===== config.mk =====
export PLATFORM = asap7
export DESIGN_NAME = pgm_pkt_replay
export DESIGN_NICKNAME = d
export VERILOG_FILES = /design/src/rtl/pgm_pkg.sv /design/src/rtl/pgm_pkt_replay.sv
export SDC_FILE = /design/constraint.sdc
export NUM_CORES = 1
export LEC_CHECK = 0
export ABC_CLOCK_PERIOD_IN_PS = 600
export BUFFER_PORTS_ARGS = -buffer_cell BUFx2_ASAP7_75t_R
export CORE_AREA = 2 2 25.2 25.4
export CORNER = TC
export CTS_CLUSTER_DIAMETER = 8
export DETAILED_ROUTE_END_ITERATION = 12
export DIE_AREA = 0 0 27.2 27.4
export SYNTH_ARGS = -nofsm -noshare
export SYNTH_HDL_FRONTEND = slang
export SYNTH_SLANG_ARGS = --single-unit

===== constraint.sdc =====
# times in ps, capacitances in fF
create_clock -name clk -period 600 [get_ports clk]
set_input_delay 30 -clock clk [delete_from_list [all_inputs] [get_ports clk]]
set_output_delay 30 -clock clk [all_outputs]
set_load 5 [all_outputs]

===== src/rtl/pgm_pkg.sv =====
// Shared definitions for the PGM packet store: widths, FAST flag codes, replay FSM encoding.
package pgm_pkg;

    localparam int unsigned AW       = 7;    // RAM address width (128 words)
    localparam int unsigned RW       = 144;  // RAM word width
    localparam int unsigned DW       = 134;  // FAST data width
    localparam int unsigned CW       = 32;   // packet counter width
    localparam int unsigned GW       = 16;   // gap counter width
    localparam int unsigned RD_LAT   = 1;    // RAM read latency
    // FINISH dwell: read latency plus the output register stage
    localparam int unsigned FIN_WAIT = RD_LAT + 1;

    localparam logic [1:0] FLAG_HEAD = 2'b01;
    localparam logic [1:0] FLAG_BODY = 2'b11;
    localparam logic [1:0] FLAG_TAIL = 2'b10;

    typedef enum logic [2:0] {
        ST_IDLE     = 3'd0,
        ST_WAIT_ALF = 3'd1,
        ST_READ     = 3'd2,
        ST_GAP      = 3'd3,
        ST_FINISH   = 3'd4
    } state_e;

    // FAST flag for a word from its index within the packet
    function automatic logic [1:0] word_flag(input logic [AW-1:0] idx,
                                             input logic [AW-1:0] last_idx);
        logic [1:0] flag;
        flag = FLAG_BODY;
        if (idx == '0) begin
            flag = FLAG_HEAD;
        end else if (idx == last_idx) begin
            flag = FLAG_TAIL;
        end
        return flag;
    endfunction

endpackage


===== src/rtl/pgm_pkt_replay.sv =====
// Replays one stored packet from the PGM RAM toward GOE in FAST format,
// a programmable number of times with an inter-packet gap.
// The WAIT_ALF decision cycle counts as one of the inter-packet idle cycles,
// so the idle time between packets is max(gap,1) when in_alf is low.
module pgm_pkt_replay
    import pgm_pkg::*;
(
    input  logic          clk,
    input  logic          rst_n,
    input  logic          start,
    input  logic          stop,
    input  logic [6:0]    pkt_len,
    input  logic [31:0]   send_cnt,
    input  logic [15:0]   gap,
    output logic          ram_rd,
    output logic [6:0]    ram_raddr,
    input  logic [143:0]  ram_rdata,
    input  logic          in_alf,
    output logic [133:0]  out_data,
    output logic          out_data_wr,
    output logic          out_valid_wr,
    output logic          out_valid,
    output logic          busy,
    output logic          done,
    output logic          len_err,
    output logic [31:0]   sent_pkts
);

    state_e         state_q, state_d;
    logic [AW-1:0]  len_q, len_d;
    logic [CW-1:0]  cnt_q, cnt_d;
    logic [GW-1:0]  gap_q, gap_d;
    logic [GW-1:0]  gap_cnt_q, gap_cnt_d;
    logic [1:0]     fin_cnt_q, fin_cnt_d;
    logic [CW-1:0]  issued_q, issued_d;
    logic           stop_q, stop_d;
    logic           rd_q, rd_d;
    logic [AW-1:0]  raddr_q, raddr_d;
    logic           busy_q, busy_d;
    logic           done_q, done_d;
    logic           len_err_q, len_err_d;

    logic           p1_vld_q, p1_vld_d;
    logic [1:0]     p1_flag_q, p1_flag_d;
    logic [DW-1:0]  od_q, od_d;
    logic           owr_q, owr_d;
    logic           ovwr_q, ovwr_d;
    logic [CW-1:0]  sent_q, sent_d;

    logic           accept_c;
    logic           last_word_c;
    logic           quota_met_c;
    logic [AW-1:0]  last_idx_c;
    logic           unused_rdata_hi;

    assign last_idx_c      = len_q - AW'(1);
    assign last_word_c     = (raddr_q == last_idx_c);
    assign quota_met_c     = (cnt_q != '0) && ((issued_q + CW'(1)) == cnt_q);
    // stored flag bits and spare RAM bits are replaced / dropped
    assign unused_rdata_hi = ^ram_rdata[RW-1:DW-2];

    // Session FSM: next state, read address generation, session bookkeeping
    always_comb begin
        state_d   = state_q;
        len_d     = len_q;
        cnt_d     = cnt_q;
        gap_d     = gap_q;
        gap_cnt_d = gap_cnt_q;
        fin_cnt_d = fin_cnt_q;
        issued_d  = issued_q;
        stop_d    = stop_q;
        rd_d      = 1'b0;
        raddr_d   = raddr_q;
        busy_d    = busy_q;
        done_d    = 1'b0;
        len_err_d = len_err_q;
        accept_c  = 1'b0;

        if (state_q != ST_IDLE && stop) begin
            stop_d = 1'b1;
        end

        case (state_q)
            ST_IDLE: begin
                if (start) begin
                    if (pkt_len >= AW'(2)) begin
                        accept_c  = 1'b1;
                        state_d   = ST_WAIT_ALF;
                        busy_d    = 1'b1;
                        len_d     = pkt_len;
                        cnt_d     = send_cnt;
                        gap_d     = gap;
                        issued_d  = '0;
                        stop_d    = stop;
                        len_err_d = 1'b0;
                    end else begin
                        len_err_d = 1'b1;
                    end
                end
            end
            ST_WAIT_ALF: begin
                // a stop recorded together with start still lets the first packet out
                if (stop || (stop_q && issued_q != '0)) begin
                    state_d   = ST_FINISH;
                    fin_cnt_d = '0;
                end else if (!in_alf) begin
                    state_d = ST_READ;
                    rd_d    = 1'b1;
                    raddr_d = '0;
                end
            end
            ST_READ: begin
                if (last_word_c) begin
                    issued_d = issued_q + CW'(1);
                    if (stop || stop_q || quota_met_c) begin
                        state_d   = ST_FINISH;
                        fin_cnt_d = '0;
                    end else if (gap_q > GW'(1)) begin
                        state_d   = ST_GAP;
                        gap_cnt_d = GW'(1);
                    end else begin
                        state_d = ST_WAIT_ALF;
                    end
                end else begin
                    rd_d    = 1'b1;
                    raddr_d = raddr_q + AW'(1);
                end
            end
            ST_GAP: begin
                if (gap_cnt_q == (gap_q - GW'(1))) begin
                    state_d = ST_WAIT_ALF;
                end else begin
                    gap_cnt_d = gap_cnt_q + GW'(1);
                end
            end
            ST_FINISH: begin
                if (fin_cnt_q == 2'(FIN_WAIT)) begin
                    state_d = ST_IDLE;
                    done_d  = 1'b1;
                    busy_d  = 1'b0;
                    stop_d  = 1'b0;
                end else begin
                    fin_cnt_d = fin_cnt_q + 2'd1;
                end
            end
            default: begin
                state_d = ST_IDLE;
                busy_d  = 1'b0;
            end
        endcase
    end

    // Output pipe: tag the read with its flag, merge with RAM data one cycle later
    always_comb begin
        p1_vld_d  = rd_q;
        p1_flag_d = word_flag(raddr_q, last_idx_c);
        od_d      = '0;
        owr_d     = p1_vld_q;
        ovwr_d    = 1'b0;
        sent_d    = sent_q;
        if (p1_vld_q) begin
            od_d   = {p1_flag_q, ram_rdata[DW-3:0]};
            ovwr_d = (p1_flag_q == FLAG_TAIL);
        end
        if (accept_c) begin
            sent_d = '0;
        end else if (p1_vld_q && p1_flag_q == FLAG_TAIL) begin
            sent_d = sent_q + CW'(1);
        end
    end

    // State and output registers
    always_ff @(posedge clk or negedge rst_n) begin
        if (!rst_n) begin
            state_q   <= ST_IDLE;
            len_q     <= '0;
            cnt_q     <= '0;
            gap_q     <= '0;
            gap_cnt_q <= '0;
            fin_cnt_q <= '0;
            issued_q  <= '0;
            stop_q    <= 1'b0;
            rd_q      <= 1'b0;
            raddr_q   <= '0;
            busy_q    <= 1'b0;
            done_q    <= 1'b0;
            len_err_q <= 1'b0;
            p1_vld_q  <= 1'b0;
            p1_flag_q <= '0;
            od_q      <= '0;
            owr_q     <= 1'b0;
            ovwr_q    <= 1'b0;
            sent_q    <= '0;
        end else begin
            state_q   <= state_d;
            len_q     <= len_d;
            cnt_q     <= cnt_d;
            gap_q     <= gap_d;
            gap_cnt_q <= gap_cnt_d;
            fin_cnt_q <= fin_cnt_d;
            issued_q  <= issued_d;
            stop_q    <= stop_d;
            rd_q      <= rd_d;
            raddr_q   <= raddr_d;
            busy_q    <= busy_d;
            done_q    <= done_d;
            len_err_q <= len_err_d;
            p1_vld_q  <= p1_vld_d;
            p1_flag_q <= p1_flag_d;
            od_q      <= od_d;
            owr_q     <= owr_d;
            ovwr_q    <= ovwr_d;
            sent_q    <= sent_d;
        end
    end

    assign ram_rd       = rd_q;
    assign ram_raddr    = raddr_q;
    assign out_data     = od_q;
    assign out_data_wr  = owr_q;
    assign out_valid_wr = ovwr_q;
    assign out_valid    = ovwr_q;
    assign busy         = busy_q;
    assign done         = done_q;
    assign len_err      = len_err_q;
    assign sent_pkts    = sent_q;

endmodule

### Yosys cells after proc, flatten, opt, wreduce, memory -nomap -nowiden

Cells that the tools add are included.

* add/subtract/negate cells: 7
* multipliers: 0
* div/mod/pow operators: 0
* magnitude comparators: 2
* equal/unequal tests: 24
* shifts and indexed selects: 0
* multiplexer cells: 53
* bitwise gates (word level): 1
* reductions and logical operators: 26

Operators by type and width (count)
* 32-bit 2-to-1 mux: 5
* 134-bit 2-to-1 mux: 1
* 32-bit by 1-bit adder with 32-bit output, second input constant: 2
* 16-bit 2-to-1 mux: 4
* 32-bit case mux with 2 select lines: 1
* 32-bit nonzero test: 2
* 32-bit equality test: 1
* 16-bit case mux with 2 select lines: 1
* 2-bit inequality test, second input constant: 14
* 3-bit 2-to-1 mux: 8
* 7-bit 2-to-1 mux: 3
* 1-bit 2-to-1 mux: 18
* 16-bit by 1-bit adder with 16-bit output, second input constant: 1
* 16-bit equality test: 1
* 16-bit by 1-bit greater-than comparator with 1-bit output, second input constant: 1
* 16-bit by 1-bit subtractor with 16-bit output, second input constant: 1
* 3-bit case mux with 5 select lines: 1
* 7-bit case mux with 2 select lines: 1
* 2-bit 2-to-1 mux: 6
* 4-bit AND reduction: 3
* 5-bit AND reduction: 2
* 2-bit nonzero test: 4
* 7-bit by 1-bit adder with 7-bit output, second input constant: 1
* 7-bit equality test: 1
* 21 further kinds: 30

* register bits: 291
* latch bits: 0
* memory bits (writable): 0
* bits in read-only memories: 0
* bits of input ports: 204
* output and inout bits: 180
* logic and storage cells: 132
* memories: 0

### Longest topological paths before layout

Gate-level depths: netlist of run 1.

* word-level depth: 7
* depth in mapped cells: 12
* gate-level depth less buffers: 9

### Worst setup path after synthesis of run 1

No wires, ideal clock.

* kind: register to register
* start point: reg issued_q[2]
* end point: reg gap_cnt_q[13]
* library setup time: 18.8 ps
* arrival time: 470.1 ps
* required time: 581.2 ps
* slack: 111.1 ps
* stages on the path, launching flop included: 12
* path buffers: 2
* clock period less this slack: 488.9 ps
* cells stage by stage: DFFASRHQNx1 -> OR4x1 -> BUFx4f -> OR3x1 -> OR4x1 -> OR3x1 -> XNOR2x2 -> OR5x1 -> NOR3x2 -> BUFx12f -> OA21x2 -> OA21x2

* cells in the longest elaborated chain, start to end: 6

RTL lines
* start, declared: RTL line pgm_pkt_replay.sv:35 `logic [CW-1:0] issued_q, issued_d;`
* start signal, assigned: RTL line pgm_pkt_replay.sv:201 `issued_q <= issued_d;`
* 32-bit by 1-bit adder with 32-bit output: RTL line pgm_pkt_replay.sv:58 `assign quota_met_c = (cnt_q != '0) && ((issued_q + CW'(1)) == cnt_q);`
* 32-bit equality test: RTL line pgm_pkt_replay.sv:58
* 1-bit logical AND: RTL line pgm_pkt_replay.sv:58
* 1-bit logical OR: RTL line pgm_pkt_replay.sv:115 `if (stop || stop_q || quota_met_c) begin`
* 2-bit inequality test (no line)
* 5-bit AND reduction (no line)
* end signal, assigned: RTL line pgm_pkt_replay.sv:199 `gap_cnt_q <= gap_cnt_d;`
* end, declared: RTL line pgm_pkt_replay.sv:33 `logic [GW-1:0] gap_cnt_q, gap_cnt_d;`

Every way passes these cells.
A chain may end at the register's enable or synchronous reset.

### Worst setup path in the final report of run 1

* start point: reg issued_q[2]
* end point: reg gap_cnt_q[5]

Same word-level chain as after synthesis.

==> flow_summary.json, run 1 <==
{
  "die_area_um2": 745,
  "post_cts_resize_count": 0,
  "synth_top_area_share": 0.517,
  "place_congestion": 0.575,
  "fin_worst_skew_ps": 13.6,
  "critPathMaxFanout": 16,
  "cts_root_buf": "BUFx8",
  "p_per_area_nw_per_um2": 7270,
  "yosys.cell_types.count": 46,
  "initial_utilization": 0.397,
  "worst_slew_pin_slew_ps": 294,
  "final_nets": 2935,
  "synth_seq_cells": 291,
  "avgViaCountPerCell": 6.49,
  "n_fill_cell": 2564,
  "final_cells": 2925,
  "post-dp-hpwl_um": 4370,
  "ys_warn_count": 1,
  "diodes": 0,
  "clock-sinks": 291,
  "crit_path_frequent_cell": "OR4x1",
  "slew_violations": 0,
  "slowest_delay_ps": 82,
  "grt_max_degree": 115,
  "synth-main-ff-cell": "DFFASRHQNx1",
  "drtIter0Drc": 478,
  "synth_cells": 1429,
  "cpMaxStageDelayCell": "DFFASRHQNx1",
  "crit_required_ps": 677,
  "hold_class": "input port to flop",
  "outcome": "finished, violations left",
  "min_period_ps": 544,
  "ir_worst_vdd_mv": 2.71,
  "drc_errors": 0,
  "grt_overflow_total": 0,
  "violations": "hold timing",
  "cts-buffers-inserted": 28,
  "htreeDepth": 1,
  "rsz0062_at_grt": "false",
  "cts_tree": "done",
  "grt_first_pass_wirelength_um": 9330,
  "fin_util": 0.588,
  "postRouteAntennaNets": 0,
  "avgRoutedWirePerCell_um": 2.30,
  "yosys.area.top_type": "DFFASRHQNx1",
  "netlist_area_um2": 213,
  "max_freq_mhz": 1840,
  "routed_wl_um": 6720,
  "crit_arrival_ps": 621,
  "first_pass_iters": 4,
  "cellLeakagePower_nw": 251,
  "yosys-top-cells-area": "DFFASRHQNx1 52%, AND2x2 6.6%, INVx1 4.8%, AO21x1 3.9%, XNOR2x2 3.8%",
  "grt_pass1_vias": 16500,
  "power.total_w": 0.00229,
  "cp_cell_sequence": "OR4x1, OR3x2, OR4x1, AO221x1, AO222x2, OR4x1, NOR3x2, OA21x2, OA21x2",
  "finalSetupViolCount": 0,
  "maxCapViolations": 0,
  "final_common_cell": "BUFx2",
  "finalHoldViolations": 1,
  "grt_usage": 0.0967,
  "cp-start-kind": "flop",
  "worstSkewPairLatency_ps": 101,
  "slew_headroom": 0.0827,
  "syn_avg_cell_area_um2": 0.149,
  "die_y_um": 27.4,
  "clkSlewWorstSetupHoldPaths_ps": 16,
  "syn2layout_area_growth_pct": 48.0,
  "multi_input_area_um2": 87.0,
  "core.rowCount": 86,
  "timing.hold.ws_ps": -0.247,
  "core_um2": 537,
  "ys_async_sr_fraction": 1.00,
  "io_buffers": 371,
  "place_inst": 2208,
  "yosysSeqAreaShare": 0.517,
  "setup-tns-final_ps": 0,
  "seqCellArea_um2": 110,
  "cp-end-kind": "flop",
  "num_io_pins": 384,
  "path_class": "flop to flop",
  "vias": 19000,
  "clock_path_buffers": 3,
  "chipWidth_um": 27.2,
  "fin_crit_sh": 0.907,
  "drive_gt1_frac": 0.515,
  "final_cell_mix": "1035 x BUFx2, 291 x DFFASRHQNx1, 291 x TIEHIx1"
}
==> synth_stat cells, types with 15 or more instances <==
cell         count
OR4x1           39
OR2x2           21
XNOR2x2         50
DFFASRHQNx1    291
AND3x1          75
AND2x2         160
AND4x1          26
INVx1          236
OA21x2          25
OR5x1           15
NOR2x1          68
XOR2x2          28
OR3x1           79
AO21x1          95
OAI21x1         43
NAND2x1         30
BUFx2           59
==> cells by family after synthesis <==
logic type | Yosys count | synth area share
AOI/OAI and AO/OA | 213 | 0.113
DFF | 291 | 0.517
and+or+nand+nor | 539 | 0.234
xor gates and xnor gates | 80 | 0.0603
other | 1 | 0.000205
buffers and inverters | 304 | 0.0742
adders and majority gates | 1 | 0.000616
==> layout make-up <==
class                      count  area share
timing repair buffer        1050       0.245
sequential                   291       0.350
tap                          172      0.0159
clock inverter                18     0.00989
multi-input combinational    833       0.276
clock buffer                  34      0.0307
inverter                     236      0.0328
tie                          291      0.0404
==> state kept, by name, summed over array words and instances, names as in the netlist, 2 cells and up <==
name	flops
cnt_q	32
fin_cnt_q	2
gap_cnt_q	16
gap_q	16
issued_q	32
len_q	7
out_data	134
p1_flag_q	2
ram_raddr	7
sent_pkts	32
state_q	3
==> what timing repair did <==
item,CTS,global route
setup buffers,0,0
hold endpoints to repair,306,249
hold buffers,453,212
==> routing by layer <==
| metal | routed length, um | vias to the layer above | share of wire | track usage |
|---|---|---|---|---|
| M5 | 332 | 2 | 0.049 | 0.0282 |
| M1 | - | 6972 | - | - |
| M4 | 822 | 295 | 0.12 | 0.0321 |
| M2 | 2230 | 10300 | 0.33 | 0.208 |
| M6 | 0 | 0 | 0 | 0 |
| M7 | 0 | - | 0 | 0 |
| M3 | 3330 | 1415 | 0.50 | 0.203 |
==> critical path, delay by kind of cell, from the launching register on <==
| family | cells | cell delay, ps |
|---|---|---|
| DFF | 1 | 82 |
| and+or+nand+nor | 5 | 283 |
| AOI/OAI and AO/OA | 4 | 148 |
==> report_power, final <==
part           internal, W  switching (W)
clock             0.000359       0.000269
sequential        0.000593       0.000120
combinational     0.000475       0.000476
total              0.00143       0.000865
==> stage by stage <==
step	hold slack (ps)	setup WS (ps)	area, um^2
3_3_place_gp	49.6	68.2	254
5_1_grt	-1.69	43.3	315
4_1_cts	-51.1	59.1	300
2_1_floorplan	8.84	111	226
3_5_place_dp	50.2	67.8	254
6_report	-0.247	55.9	315
==> final timing paths <==
check	from	to	slack, ps	depth (start not counted)
worst min register to register	ram_rd$_DFF_PN0_	owr_d$_DFF_PN0_	44	1
worst max register to register	issued_q[2]$_DFFE_PN0P_	gap_cnt_q[5]$_DFFE_PN0P_	56	9
min in group asynchronous	rst_n	len_q[1]$_DFFE_PN0P_	12	5
worst min-delay path	ram_rdata[53]	out_data[53]$_DFF_PN0_	-0.2	5
worst max-delay path	issued_q[2]$_DFFE_PN0P_	gap_cnt_q[5]$_DFFE_PN0P_	56	9
max in group asynchronous	rst_n	out_data[71]$_DFF_PN0_	504	5
Note: power is estimated with default switching activity, not from simulation.
==> run 2: changes to the inputs <==
--- a/config.mk
+++ b/config.mk
@@ -7,11 +7,12 @@
 export LEC_CHECK = 0
 export ABC_CLOCK_PERIOD_IN_PS = 600
 export BUFFER_PORTS_ARGS = -buffer_cell BUFx2_ASAP7_75t_R
-export CORE_AREA = 2 2 25.2 25.4
+export CORE_AREA = 2 2 26.5 24.3
 export CORNER = TC
 export CTS_CLUSTER_DIAMETER = 8
 export DETAILED_ROUTE_END_ITERATION = 12
-export DIE_AREA = 0 0 27.2 27.4
+export DIE_AREA = 0 0 28.5 26.3
+export SLEW_MARGIN = 30
 export SYNTH_ARGS = -nofsm -noshare
 export SYNTH_HDL_FRONTEND = slang
 export SYNTH_SLANG_ARGS = --single-unit
==> run 2 against run 1 <==
Effect of this change: the flow now finishes without violations; global-route usage decreased by 0.34 points; first-iteration DRC count is 6.1% lower; largest power group unchanged; combinational power grew 1%; sequential power about the same; critical path type unchanged.
==> flow_summary.json, run 2 (synthesized netlist as in run 1, its figures left out) <==
{
  "timing.final.ws_setup_ps": 60.8,
  "first_pass_iters": 5,
  "post-dp-hpwl_um": 4250,
  "outcome": "completed",
  "io_buffers": 371,
  "clock-sinks": 291,
  "timing.hold.ws_ps": 2.73,
  "htreeDepth": 1,
  "initial_utilization": 0.395,
  "grt_first_pass_wirelength_um": 9130,
  "routed_wl_um": 6700,
  "drtIter0Drc": 449,
  "drc_errors": 0,
  "slowest_delay_ps": 84,
  "pre_cts_slack_ps": 71.9,
  "cp_num_buf_inv": 0,
  "hold_class": "input port to flop",
  "cp_cell_sequence": "OR4x2, OR3x1, OR4x1, OR3x1, XNOR2x2, OR5x1, NOR3x2, OA21x2, OA21x2",
  "n_fill_cell": 2559,
  "syn2layout_area_growth_pct": 50.8,
  "fin_crit_sh": 0.899,
  "clkSlewWorstSetupHoldPaths_ps": 14,
  "cpMaxStageDelayCell": "DFFASRHQNx1",
  "cts_setup_buffers": 0,
  "crit_required_ps": 680,
  "power.total_w": 0.00229,
  "final_common_cell": "BUFx2",
  "cts_hold_buf": 450,
  "final_cell_mix": "1108 x BUFx2, 291 x DFFASRHQNx1, 291 x TIEHIx1",
  "postRouteAntennaNets": 0,
  "cts_tree": "done",
  "chipWidth_um": 28.5,
  "largest_reg_flops": 134,
  "cp-start-kind": "flop",
  "p_per_area_nw_per_um2": 7120,
  "vias": 19200,
  "maxCapViolations": 0,
  "final_nets": 3008,
  "worstSkewPairLatency_ps": 101,
  "crit_arrival_ps": 620,
  "place_congestion": 0.561,
  "fin_worst_skew_ps": 11.4,
  "ir_worst_vdd_mv": 3.58,
  "setup-tns-final_ps": 0,
  "design_area_um2": 321,
  "core_um2": 540,
  "cts_root_buf": "BUFx8",
  "post_cts_resize_count": 0,
  "rsz0062_at_grt": "false",
  "core.rowCount": 82,
  "finalHoldViolations": 0,
  "die_area_um2": 750,
  "cpLargestDelayFamily": "simple AND/OR/NAND/NOR gates",
  "cts-buffers-inserted": 27,
  "grt_overflow_total": 0,
  "num_io_pins": 384,
  "drive_gt1_frac": 0.527,
  "avgViaCountPerCell": 6.42,
  "dpl_cell_area_um2": 254,
  "path_class": "flop to flop",
  "slew_violations": 0,
  "slew_headroom": 0.423,
  "diodes": 0,
  "grt_usage": 0.0934,
  "grt_max_degree": 136,
  "cellLeakagePower_nw": 257,
  "max_freq_mhz": 1850,
  "worst_slew_pin_slew_ps": 185,
  "avgRoutedWirePerCell_um": 2.24,
  "die_y_um": 26.3,
  "cp-end-kind": "flop",
  "critPathMaxFanout": 16,
  "grt_pass1_vias": 16100,
  "clock_path_buffers": 3,
  "finalSetupViolCount": 0,
  "min_period_ps": 539
}
-- run 2: cell count changes in the layout (fill, tap and decap cells not counted), sizes merged --
cell | before | now
BUF | 1084 | 1153
CKINVDC | 6 | 8
INV | 248 | 249
-- run 2: worst min-delay path, cell delays in order --
cell and delay (ps):
BUFx2 16, BUFx2 17, BUFx2 17, AND2x2 18, BUFx2 17
-- run 2: cell type report --
cell class                      instances  area (um^2)  share of cell area
Clock buffer                           29         8.57              0.0267
Sequential cell                       291          110               0.343
Multi-Input combinational cell        833         87.0               0.271
Clock inverter                         21         4.17              0.0130
Tie cell                              291         12.7              0.0396
Timing Repair Buffer                 1124         83.5               0.260
Tap cell                              164         4.78              0.0149
Inverter                              236         10.4              0.0322
-- run 2: final timing paths --
| path | slack (ps) | cells after the start | to | startpoint |
|---|---|---|---|---|
| hold / removal | 3 | 5 | out_data[5]$_DFF_PN0_ | ram_rdata[5] |
| min in group asynchronous | 3 | 4 | issued_q[11]$_DFFE_PN0P_ | rst_n |
| setup / recovery | 61 | 9 | gap_cnt_q[13]$_DFFE_PN0P_ | issued_q[11]$_DFFE_PN0P_ |
| max in group asynchronous | 338 | 7 | sent_pkts[19]$_DFFE_PN0P_ | rst_n |
| hold reg to reg | 44 | 1 | owr_d$_DFF_PN0_ | ram_rd$_DFF_PN0_ |
| setup reg to reg | 61 | 9 | gap_cnt_q[13]$_DFFE_PN0P_ | issued_q[11]$_DFFE_PN0P_ |
-- run 2: power by group --
group          internal, W  leakage [nW]  switching (W)
Combinational     0.000483           196       0.000478
Clock             0.000331          17.2       0.000283
Sequential        0.000593          43.5       0.000120
Total              0.00141           257       0.000881
-- run 2: stage by stage --
step,cells,util
2_1_floorplan,1719,-
3_3_place_gp,2198,0.469
3_5_place_dp,2198,0.469
4_1_cts,2698,0.554
5_1_grt,2989,0.595
6_report,2989,0.595
-- run 2: metal layers --
metal	vias up	routed length [um]	global-route usage
M1	7114	-	-
M4	285	803	0.0404
M6	0	0	0
M3	1320	3310	0.188
M2	10500	2240	0.200
M7	-	0	0
M5	8	349	0.0288
